===== src/rtl/or_reduce_pipe_pkg.sv =====
// Shared constant helpers for the pipelined OR reduction: tree depth,
// stage count, and per-stage word widths.
package or_reduce_pipe_pkg;

   function automatic int clog2(input int v);
      for (int r = 0; r < 31; r++)
         if ((1 << r) >= v) return r;
      return 31;
   endfunction

   // Stage count, never below one so the output is always registered.
   function automatic int n2t_stages(input int levels, input int per_stage);
      int s;
      s = (levels + per_stage - 1) / per_stage;
      return (s < 1) ? 1 : s;
   endfunction

   function automatic int ceil_shr(input int w, input int n);
      return (w + (1 << n) - 1) >> n;
   endfunction

   function automatic int stage_lv(input int per_stage, input int levels, input int k);
      int rem;
      rem = levels - k * per_stage;
      if (rem <= 0) return 0;
      return (rem < per_stage) ? rem : per_stage;
   endfunction

   // Word width entering stage k (k = stage count gives the final width).
   function automatic int stage_w(input int width, input int per_stage, input int levels,
                                  input int k);
      int done;
      done = k * per_stage;
      if (done > levels) done = levels;
      return ceil_shr(width, done);
   endfunction

endpackage


===== src/rtl/or_reduce_pipe_if.sv =====
// Beat-in / flag-out bus for or_reduce_pipe.
interface or_reduce_pipe_if #(
   parameter int WIDTH = 16
) ();
   logic             in_valid;
   logic             in_ready;
   logic [WIDTH-1:0] in_data;
   logic             in_acc;
   logic             clear;
   logic             out_valid;
   logic             out_ready;
   logic             out_bit;
   logic             acc_bit;

   modport master (
      output in_valid, in_data, in_acc, clear, out_ready,
      input  in_ready, out_valid, out_bit, acc_bit
   );

   modport slave (
      input  in_valid, in_data, in_acc, clear, out_ready,
      output in_ready, out_valid, out_bit, acc_bit
   );
endinterface


===== src/rtl/or_reduce_pipe_or_tree_slice.sv =====
// Combinational slice of the OR tree: LEVELS pairwise levels built from
// or_gate cells; an odd leftover bit passes straight to the next level.
module or_gate (
   input  logic a,
   input  logic b,
   output logic y
);
   assign y = a | b;
endmodule

module or_tree_slice
   import or_reduce_pipe_pkg::*;
#(
   parameter int IN_W   = 4,
   parameter int LEVELS = 1
) (
   input  logic [IN_W-1:0]                   in_bits,
   output logic [ceil_shr(IN_W, LEVELS)-1:0] out_bits
);
   for (genvar j = 0; j <= LEVELS; j++) begin : g_lvl
      localparam int W = ceil_shr(IN_W, j);
      logic [W-1:0] n;
      if (j == 0) begin : g_src
         assign n = in_bits;
      end else begin : g_red
         localparam int PW = ceil_shr(IN_W, j - 1);
         for (genvar i = 0; i < W; i++) begin : g_bit
            if (2 * i + 1 < PW) begin : g_pair
               or_gate u_or (.a(g_lvl[j-1].n[2*i]), .b(g_lvl[j-1].n[2*i+1]), .y(n[i]));
            end else begin : g_pass
               assign n[i] = g_lvl[j-1].n[2*i];
            end
         end
      end
   end

   assign out_bits = g_lvl[LEVELS].n;
endmodule


===== src/rtl/or_reduce_pipe.sv =====
// Pipelined WIDTH-input OR/NOR reduction with a global-stall valid/ready
// pipe and a sticky "any tagged bit ever set" accumulator.
module or_reduce_pipe
   import or_reduce_pipe_pkg::*;
#(
   parameter int WIDTH        = 16,
   parameter int STAGE_LEVELS = 2,
   parameter bit INVERT       = 1'b0
) (
   input logic             clk,
   input logic             rst_n,
   or_reduce_pipe_if.slave bus
);
   localparam int LEVELS = clog2(WIDTH);
   localparam int L      = n2t_stages(LEVELS, STAGE_LEVELS);

   logic         run_q;
   logic         adv, accept, hs, raw, acc_q;
   logic [L:1]   vld_pipe, tag_pipe;

   assign adv    = ~vld_pipe[L] | bus.out_ready;
   assign accept = bus.in_valid & bus.in_ready;
   assign hs     = vld_pipe[L] & bus.out_ready;

   // in_ready stays low until the first edge after reset release.
   always_ff @(posedge clk or negedge rst_n)
      if (!rst_n) run_q <= 1'b0;
      else        run_q <= 1'b1;

   always_ff @(posedge clk or negedge rst_n)
      if (!rst_n) begin
         vld_pipe <= '0;
         tag_pipe <= '0;
      end else if (adv) begin
         vld_pipe <= L'({vld_pipe, accept});
         tag_pipe <= L'({tag_pipe, accept & bus.in_acc});
      end

   for (genvar k = 0; k < L; k++) begin : g_stage
      localparam int IW = stage_w(WIDTH, STAGE_LEVELS, LEVELS, k);
      localparam int OW = stage_w(WIDTH, STAGE_LEVELS, LEVELS, k + 1);
      localparam int LV = stage_lv(STAGE_LEVELS, LEVELS, k);
      logic [IW-1:0] d;
      logic [OW-1:0] r, q;
      if (k == 0) begin : g_head
         // Bubbles enter as zero so idle in_data never reaches state.
         assign d = accept ? bus.in_data : '0;
      end else begin : g_body
         assign d = g_stage[k-1].q;
      end
      or_tree_slice #(.IN_W(IW), .LEVELS(LV)) u_slice (.in_bits(d), .out_bits(r));
      always_ff @(posedge clk or negedge rst_n)
         if (!rst_n)   q <= '0;
         else if (adv) q <= r;
   end

   assign raw = g_stage[L-1].q[0];

   // clear beats the old value but the departing tagged beat still counts.
   always_ff @(posedge clk or negedge rst_n)
      if (!rst_n)                  acc_q <= 1'b0;
      else if (bus.clear)          acc_q <= hs & tag_pipe[L] & raw;
      else if (hs & tag_pipe[L])   acc_q <= acc_q | raw;

   assign bus.in_ready  = run_q & adv;
   assign bus.out_valid = vld_pipe[L];
   assign bus.out_bit   = vld_pipe[L] & (raw ^ INVERT);
   assign bus.acc_bit   = acc_q;
endmodule

===== src/flat_wrapper.sv =====
// flat-port wrapper written by rule: the top's interface ports become plain ports
module or_reduce_pipe_flat import or_reduce_pipe_pkg::*;
#(
   parameter int WIDTH        = 16,
   parameter int STAGE_LEVELS = 2,
   parameter bit INVERT       = 1'b0
)
  (clk, rst_n, bus_in_valid, bus_in_data, bus_in_acc, bus_clear, bus_out_ready, bus_in_ready, bus_out_valid, bus_out_bit, bus_acc_bit);
  or_reduce_pipe_if #(.WIDTH(WIDTH)) bus_i ();
  input logic clk;
  input logic rst_n;
  input wire logic [$bits(bus_i.in_valid)-1:0] bus_in_valid;
  input wire logic [$bits(bus_i.in_data)-1:0] bus_in_data;
  input wire logic [$bits(bus_i.in_acc)-1:0] bus_in_acc;
  input wire logic [$bits(bus_i.clear)-1:0] bus_clear;
  input wire logic [$bits(bus_i.out_ready)-1:0] bus_out_ready;
  output wire logic [$bits(bus_i.in_ready)-1:0] bus_in_ready;
  output wire logic [$bits(bus_i.out_valid)-1:0] bus_out_valid;
  output wire logic [$bits(bus_i.out_bit)-1:0] bus_out_bit;
  output wire logic [$bits(bus_i.acc_bit)-1:0] bus_acc_bit;
  assign bus_i.in_valid = bus_in_valid;
  assign bus_i.in_data = bus_in_data;
  assign bus_i.in_acc = bus_in_acc;
  assign bus_i.clear = bus_clear;
  assign bus_i.out_ready = bus_out_ready;
  assign bus_in_ready = bus_i.in_ready;
  assign bus_out_valid = bus_i.out_valid;
  assign bus_out_bit = bus_i.out_bit;
  assign bus_acc_bit = bus_i.acc_bit;
  or_reduce_pipe #(.WIDTH(WIDTH), .STAGE_LEVELS(STAGE_LEVELS), .INVERT(INVERT)) u_core (.clk(clk), .rst_n(rst_n), .bus(bus_i));
endmodule

===== config.mk =====
export PLATFORM = ihp-sg13g2
export DESIGN_NAME = or_reduce_pipe_flat
export DESIGN_NICKNAME = d
export VERILOG_FILES = /design/src/rtl/or_reduce_pipe_pkg.sv /design/src/rtl/or_reduce_pipe_if.sv /design/src/rtl/or_reduce_pipe_or_tree_slice.sv /design/src/rtl/or_reduce_pipe.sv /design/src/flat_wrapper.sv
export SDC_FILE = /design/constraint.sdc
export NUM_CORES = 1
export LEC_CHECK = 0
export BUFFER_PORTS_ARGS = -buffer_cell sg13g2_buf_2
export CORE_AREA = 18 18 81 84
export DETAILED_ROUTE_END_ITERATION = 7
export DIE_AREA = 0 0 99 102
export GPL_ROUTABILITY_DRIVEN = 0
export PLACE_DENSITY = 0.51
export RECOVER_POWER = 50
export SLEW_MARGIN = 20
export SYNTH_ARGS = -nofsm -noshare
export SYNTH_HDL_FRONTEND = slang
export SYNTH_SLANG_ARGS = --single-unit

===== constraint.sdc =====
create_clock -name clk -period 0.8 [get_ports clk]
set_input_delay 0.16 -clock clk [delete_from_list [all_inputs] [get_ports clk]]
set_output_delay 0.16 -clock clk [all_outputs]
set_load 0.1 [all_outputs]

==> results.json, run 1 <==
{
  "run_status": "finished, violations left",
  "failing_checks": "setup timing",
  "post-dp-hpwl_microns": 1480,
  "wl_per_cell_microns": 23.5,
  "drt_iter0_drc": 19,
  "final_layout_size_suffix_gt1_share_pct": 46.7,
  "globalRouteTotalUtil_pct": 2.68,
  "finish.instance_area_sq_um": 1180,
  "cell_internal_pwr_mw": 0.977,
  "max_clock_freq_mhz": 1230,
  "cts.path.max_buffers": 2,
  "cp-start-kind": "flop",
  "switching_share_pct": 20.4,
  "design.die.area_sq_um": 10100,
  "nNetsFinal": 98,
  "reg2reg_setup_slack_ps": 10,
  "setup_repair_after_global_routing_missed_its_margin": "yes",
  "synth-seq-area-share_pct": 65.6,
  "period_share_pct": 101,
  "worst_setup_hold_path_clk_slew_ps": 60,
  "firstDrtPassIters": 2,
  "place.port_buffers": 25,
  "synth_top_cell_area_share_pct": 65.6,
  "ys_seq_elements": 11,
  "area_overhead_of_the_layout_relative_to_synthesis_pct": 43.3,
  "cp_num_buf_inv": 1,
  "yosysMostFrequentCell": "sg13g2_dfrbpq_1",
  "cell_area_reported_after_detailed_placement_sq_um": 1120,
  "multi_input_comb_area_sq_um": 261,
  "power_density_nw_per_um2": 1040,
  "synth_simple_gate_area_share_pct": 21.2,
  "core_sq_um": 4010,
  "post-route-worst-setup-slack_ps": -10.4,
  "synth_fp_nets": 64,
  "power.sequential.fraction_pct": 66.3,
  "share_clk_of_total_power_pct": 15.4,
  "critical_path_arrival_ps": 650,
  "antenna_found_initial": 0,
  "worst-setup-path-type": "flop to primary output",
  "path_delay_family": "flip-flops",
  "grt_max_degree": 9,
  "synthCells": 42,
  "final_cells": 75,
  "wire_length_of_the_first_global_routing_pass_microns": 2860,
  "worst_path_largest_cell_delay_ps": 200,
  "n_tap_cell": 0,
  "synthDominantAreaCellType": "sg13g2_dfrbpq_1",
  "worstReg2RegEnd": "u_core.g_stage[0].q[1]$_DFFE_PN0P_",
  "clock_tree_sinks": 11,
  "r2r_start": "u_core.vld_pipe[2]$_DFFE_PN0P_",
  "synth-compound-area-share_pct": 7.73,
  "initial_core_util_pct": 20.5,
  "cts-hold-fix-buffers": 0,
  "hold_path_class": "primary input to flop",
  "holdCritStartpoint": "bus_clear",
  "filler_cell_count": 282,
  "cts_buf_count": 3,
  "cpMostUsedCell": "sg13g2_nor2b_2",
  "sum_of_negative_setup_slack_ps": -10.4,
  "htree_num_levels": 1,
  "worstMarginPinSlew_ps": 216,
  "cp_slowest_cell": "sg13g2_dfrbpq_2",
  "routed_wl_microns": 1760,
  "finalSetupViolCount": 1,
  "final-hold-violation-count": 0,
  "synth.cells.most_frequent": "sg13g2_dfrbpq_1 (11), sg13g2_nand2_1 (8), sg13g2_o21ai_1 (7)",
  "insertion_delay_ps": 160,
  "drtAntennaViolNets": 0,
  "report.final.slew_viol_count": 0,
  "netlist_top_cells_area": "sg13g2_dfrbpq_1 (66%), sg13g2_o21ai_1 (7.7%), sg13g2_nand2_1 (7.1%)",
  "max-cap-violations": 0,
  "worst_clock_skew_ps": 0.793,
  "placement_rows": 17,
  "boundaryPins": 26,
  "hold_crit_depth": 2,
  "p_leak_nw": 181,
  "dp_cells": 70,
  "vias": 373,
  "ir_worst_vdd_uv": 3160,
  "share_comb_of_total_power_pct": 18.2,
  "antennaDiodeCount": 0,
  "ff_latch_area_sq_um": 541,
  "timing.max_slew.rel_slack_pct": 91.4,
  "die_height_microns": 102,
  "cts_tree": "done",
  "net_switching_power_figure_mw": 0.250,
  "synthesis.yosys.warnings": 1,
  "cp_cell_sequence": "nor2b_2, nor2b_2, buf_16",
  "worst_ep_required_time_ps": 640,
  "syn-cell-area_sq_um": 822,
  "reg2regPathDepth": 5,
  "fin_crit_ps": 810,
  "ys_dominant_reg_cell": "sg13g2_dfrbpq_1",
  "worst-path-max-fanout": 3,
  "max_fanout_violation_count": 0,
  "synth_cell_types": 14,
  "cts.root.buffer_cell": "sg13g2_buf_2",
  "detailed_route_drc_error_count": 0,
  "synth_comb_area_leader": "simple AND/OR/NAND/NOR gates",
  "syn_avg_cell_area_sq_um": 19.6,
  "xor_xnor_share_of_the_synthesized_area_pct": 0,
  "worst_hold_slack_ps": 131,
  "viasPerCell": 4.97,
  "die_width_microns": 99,
  "vias_in_the_first_global_route": 424,
  "synth.mux.area_fraction_pct": 2.21,
  "whs_endpoint": "u_core.bus.acc_bit$_DFFE_PN0P_",
  "worst_setup_path_end_kind": "primary output",
  "grt_remaining_overflow": 0
}
## flip-flops by register name, indices dropped and copies added (netlist names)
register	cells
u_core.run_q	1
u_core.tag_pipe	2
u_core.vld_pipe	2
u_core.bus.acc_bit	1
u_core.g_stage.q	5
## layer usage
metal	routed length (microns)	global-route usage, %	vias to the layer above
Metal5	0	0	-
Metal3	849	4.79	0
Metal2	910	6.02	154
Metal4	0	0	0
Metal1	-	-	219
## logic make-up (layout without fill, tap and decap cells)
group                  count (synthesis)  in the layout
AOI/OAI and AO/OA                      7              7
buffers and inverters                  3             36
DFF                                   11             11
muxes                                  1              1
other                                  1              1
and+or+nand+nor                       19             19
## worst max path at each step
stage	startpoint	endpoint	slack, ps	cells after the start
final	u_core.vld_pipe[2]$_DFFE_PN0P_	bus_in_ready	-10	3
after global routing	u_core.vld_pipe[2]$_DFFE_PN0P_	bus_in_ready	-70	3
after CTS	u_core.vld_pipe[2]$_DFFE_PN0P_	bus_in_ready	-20	3
after detailed placement	u_core.vld_pipe[2]$_DFFE_PN0P_	u_core.g_stage[0].q[1]$_DFFE_PN0P_	70	4
after global placement	bus_out_ready	u_core.g_stage[0].q[1]$_DFFE_PN0P_	80	5
after floorplan	u_core.vld_pipe[2]$_DFFE_PN0P_	bus_in_ready	-210	3
## repair_timing
| item | CTS | global route |
|---|---|---|
| setup buffers | 1 | 1 |
| endpoints found under the setup margin | 2 | 9 |
| gates resized for setup | 2 | 2 |
## cells in the final DEF, fill, tap and decap left out, types with 2 or more instances in the layout
master and n:
sg13g2_nor2b_2 2, sg13g2_dfrbpq_1 10, sg13g2_o21ai_1 7, sg13g2_inv_1 3, sg13g2_buf_2 28, sg13g2_buf_1 2, sg13g2_nor4_1 5, sg13g2_nand2_1 8
## power by group through the flow
stage               clock (mW)  sequential (mW)  combinational [mW]
floorplan                    0            0.855              0.0994
global placement             0            0.827               0.206
detailed placement           0            0.829               0.208
CTS                      0.196            0.815               0.224
global route             0.222            0.817               0.241
finish                   0.189            0.815               0.224
## cell type report
cell class                      count  share of cell area, %
Clock buffer                        3                   2.31
Multi-Input combinational cell     27                   22.2
Inverter                            2                  0.924
Clock inverter                      1                  0.462
Timing Repair Buffer               30                   27.6
Sequential cell                    11                   45.9
Tie cell                            1                  0.616
## through the flow
stage | total power, mW | utilization, % | setup WS (ps)
2_1_floorplan | 0.954 | - | -206
3_3_place_gp | 1.03 | 27.8 | 81.2
3_5_place_dp | 1.04 | 27.8 | 69.5
4_1_cts | 1.23 | 29.2 | -24.9
5_1_grt | 1.28 | 29.4 | -68.9
6_report | 1.23 | 29.4 | -10.4
No activity file was read; power rests on OpenSTA's default activity.
==> run 2, diff against run 1 <==
==> constraint.sdc (replaced) <==
create_clock -name clk -period 0.8 [get_ports clk]
set_input_delay 0.16 -clock clk [delete_from_list [all_inputs] [get_ports clk]]
set_output_delay 0.16 -clock clk [all_outputs]
set_load 0.05 [all_outputs]
==> results.json, run 2 (synthesized netlist as in run 1, its figures left out) <==
{
  "worst_hold_slack_ps": 131,
  "regMostFlops": "u_core.g_stage.q",
  "pre_cts_slack_ps": 40.3,
  "core_sq_um": 4010,
  "area_overhead_of_the_layout_relative_to_synthesis_pct": 41.1,
  "p_leak_nw": 181,
  "share_clk_of_total_power_pct": 16.5,
  "max_fanout_violation_count": 0,
  "worst-path-max-fanout": 3,
  "post-route-worst-setup-slack_ps": 5.71,
  "cp-start-kind": "flop",
  "detailroute.wirelength.metal4_microns": 0,
  "cts.root.buffer_cell": "sg13g2_buf_2",
  "switching_share_pct": 18.3,
  "routed_wl_microns": 1720,
  "die_height_microns": 102,
  "boundaryPins": 26,
  "wire_length_of_the_first_global_routing_pass_microns": 2620,
  "r2r_start": "u_core.vld_pipe[2]$_DFFE_PN0P_",
  "initial_core_util_pct": 20.5,
  "worst_setup_hold_path_clk_slew_ps": 70,
  "worstMarginPinSlew_ps": 215,
  "holdCritStartpoint": "bus_clear",
  "final-hold-violation-count": 0,
  "place.port_buffers": 25,
  "max-cap-violations": 0,
  "antennaDiodeCount": 0,
  "worst_ep_required_time_ps": 640,
  "cts-hold-fix-buffers": 0,
  "cell_internal_pwr_mw": 0.968,
  "worst_clock_skew_ps": 2.40,
  "power.sequential.fraction_pct": 68.6,
  "globalRouteTotalUtil_pct": 2.52,
  "finalSetupViolCount": 0,
  "worst-setup-path-type": "flop to primary output",
  "placement_rows": 17,
  "largest_register_ff_count": 5,
  "detail_route.wirelength.metal2_microns": 872,
  "route.metal3.wl_microns": 847,
  "max_clock_freq_mhz": 1260,
  "clock_tree_sinks": 11,
  "cts_tree": "done",
  "drt_iter0_drc": 20,
  "vias": 376,
  "design.die.area_sq_um": 10100,
  "period_share_pct": 99.3,
  "worst_setup_path_end_kind": "primary output",
  "firstDrtPassIters": 2,
  "setup_repair_after_global_routing_missed_its_margin": "yes",
  "final_layout_size_suffix_gt1_share_pct": 43.4,
  "wl_per_cell_microns": 22.6,
  "n_tap_cell": 0,
  "share_comb_of_total_power_pct": 14.9,
  "mostFrequentLayoutCell": "sg13g2_buf_2",
  "mostFrequentLayoutCells": "sg13g2_buf_2 (27), sg13g2_dfrbpq_1 (10), sg13g2_nand2_1 (8)",
  "grt_remaining_overflow": 0,
  "whs_endpoint": "u_core.bus.acc_bit$_DFFE_PN0P_",
  "report.final.slew_viol_count": 0,
  "net_switching_power_figure_mw": 0.217,
  "antenna_found_initial": 0,
  "die_width_microns": 99,
  "sum_of_negative_setup_slack_ps": 0,
  "grt_max_degree": 9,
  "power_density_nw_per_um2": 1020,
  "reg2regPathDepth": 5,
  "viasPerCell": 4.95,
  "timing.max_slew.rel_slack_pct": 91.4,
  "fin_crit_ps": 794,
  "filler_cell_count": 289,
  "hold_crit_depth": 2,
  "htree_num_levels": 1,
  "cts_buf_count": 3,
  "drtAntennaViolNets": 0,
  "critical_path_arrival_ps": 630,
  "reg2reg_setup_slack_ps": 30,
  "worstReg2RegEnd": "u_core.g_stage[0].q[2]$_DFFE_PN0P_",
  "ir_worst_vdd_uv": 2470,
  "nNetsFinal": 99,
  "cts.path.max_buffers": 2,
  "vias_in_the_first_global_route": 421,
  "post-dp-hpwl_microns": 1380,
  "detailed_route_drc_error_count": 0,
  "insertion_delay_ps": 160,
  "run_status": "finished, final reports clean",
  "hold_path_class": "primary input to flop",
  "layout_top_registers": "u_core.g_stage.q x5, u_core.tag_pipe x2, u_core.vld_pipe x2"
}
## run 2: cell types whose count changed in the layout (fill, tap and decap cells not counted), sizes merged
cell	previous run	this run
buf	33	34
## run 2: how the worst max path moves through the flow
stage | from | endpoint | slack, ps | cells after the start
final | u_core.vld_pipe[2]$_DFFE_PN0P_ | bus_in_ready | 6 | 3
after global routing | u_core.vld_pipe[2]$_DFFE_PN0P_ | u_core.g_stage[0].q[1]$_DFFE_PN0P_ | -50 | 5
after CTS | u_core.vld_pipe[2]$_DFFE_PN0P_ | bus_in_ready | -30 | 3
after detailed placement | u_core.vld_pipe[2]$_DFFE_PN0P_ | u_core.g_stage[0].q[1]$_DFFE_PN0P_ | 40 | 4
after global placement | bus_out_ready | u_core.g_stage[0].q[0]$_DFFE_PN0P_ | 40 | 5
after floorplan | u_core.vld_pipe[2]$_DFFE_PN0P_ | u_core.bus.acc_bit$_DFFE_PN0P_ | 4 | 3
## run 2: per-layer routing
layer | GRT usage [%] | part of all wire, % | vias up
Metal5 | 0 | 0 | -
Metal4 | 0 | 0 | 0
Metal3 | 4.76 | 49 | 0
Metal2 | 5.36 | 51 | 156
Metal1 | - | - | 220
## run 2: final cells by class
cell class | instances | area (sq um) | area share [%]
sequential | 11 | 541 | 46.6
clock buffer | 3 | 27.2 | 2.35
tie | 1 | 7.26 | 0.626
timing repair buffer | 31 | 308 | 26.6
clock inverter | 1 | 5.44 | 0.469
multi-input combinational | 27 | 259 | 22.4
inverter | 2 | 10.9 | 0.939
## run 2: what timing repair did
action                     CTS  global route
setup buffers                2             1
setup endpoints to repair    1             9
pin swaps                    3             0
gates resized for setup      3             3
## run 2: power by group through the flow
stage | clock network [mW] | logic [mW] | registers [mW]
5_1_grt | 0.225 | 0.192 | 0.815
6_report | 0.195 | 0.177 | 0.814
4_1_cts | 0.202 | 0.164 | 0.814
3_3_place_gp | 0 | 0.150 | 0.827
3_5_place_dp | 0 | 0.152 | 0.828
2_1_floorplan | 0 | 0.0714 | 0.839
## run 2: stage by stage
step | utilization [%] | cells | cell area [sq um] | power [mW]
3_3_place_gp | 26.8 | 69 | 1080 | 0.977
5_1_grt | 28.9 | 76 | 1160 | 1.23
4_1_cts | 28.4 | 75 | 1140 | 1.18
3_5_place_dp | 26.8 | 69 | 1080 | 0.980
6_report | 28.9 | 76 | 1160 | 1.19
2_1_floorplan | - | 42 | 833 | 0.910
## run 2: worst max-delay path, stage by stage, from the launching register on
cell and delay (ps):
sg13g2_dfrbpq_2 200, sg13g2_nor2b_2 130, sg13g2_nor2b_2 50, sg13g2_buf_8 90
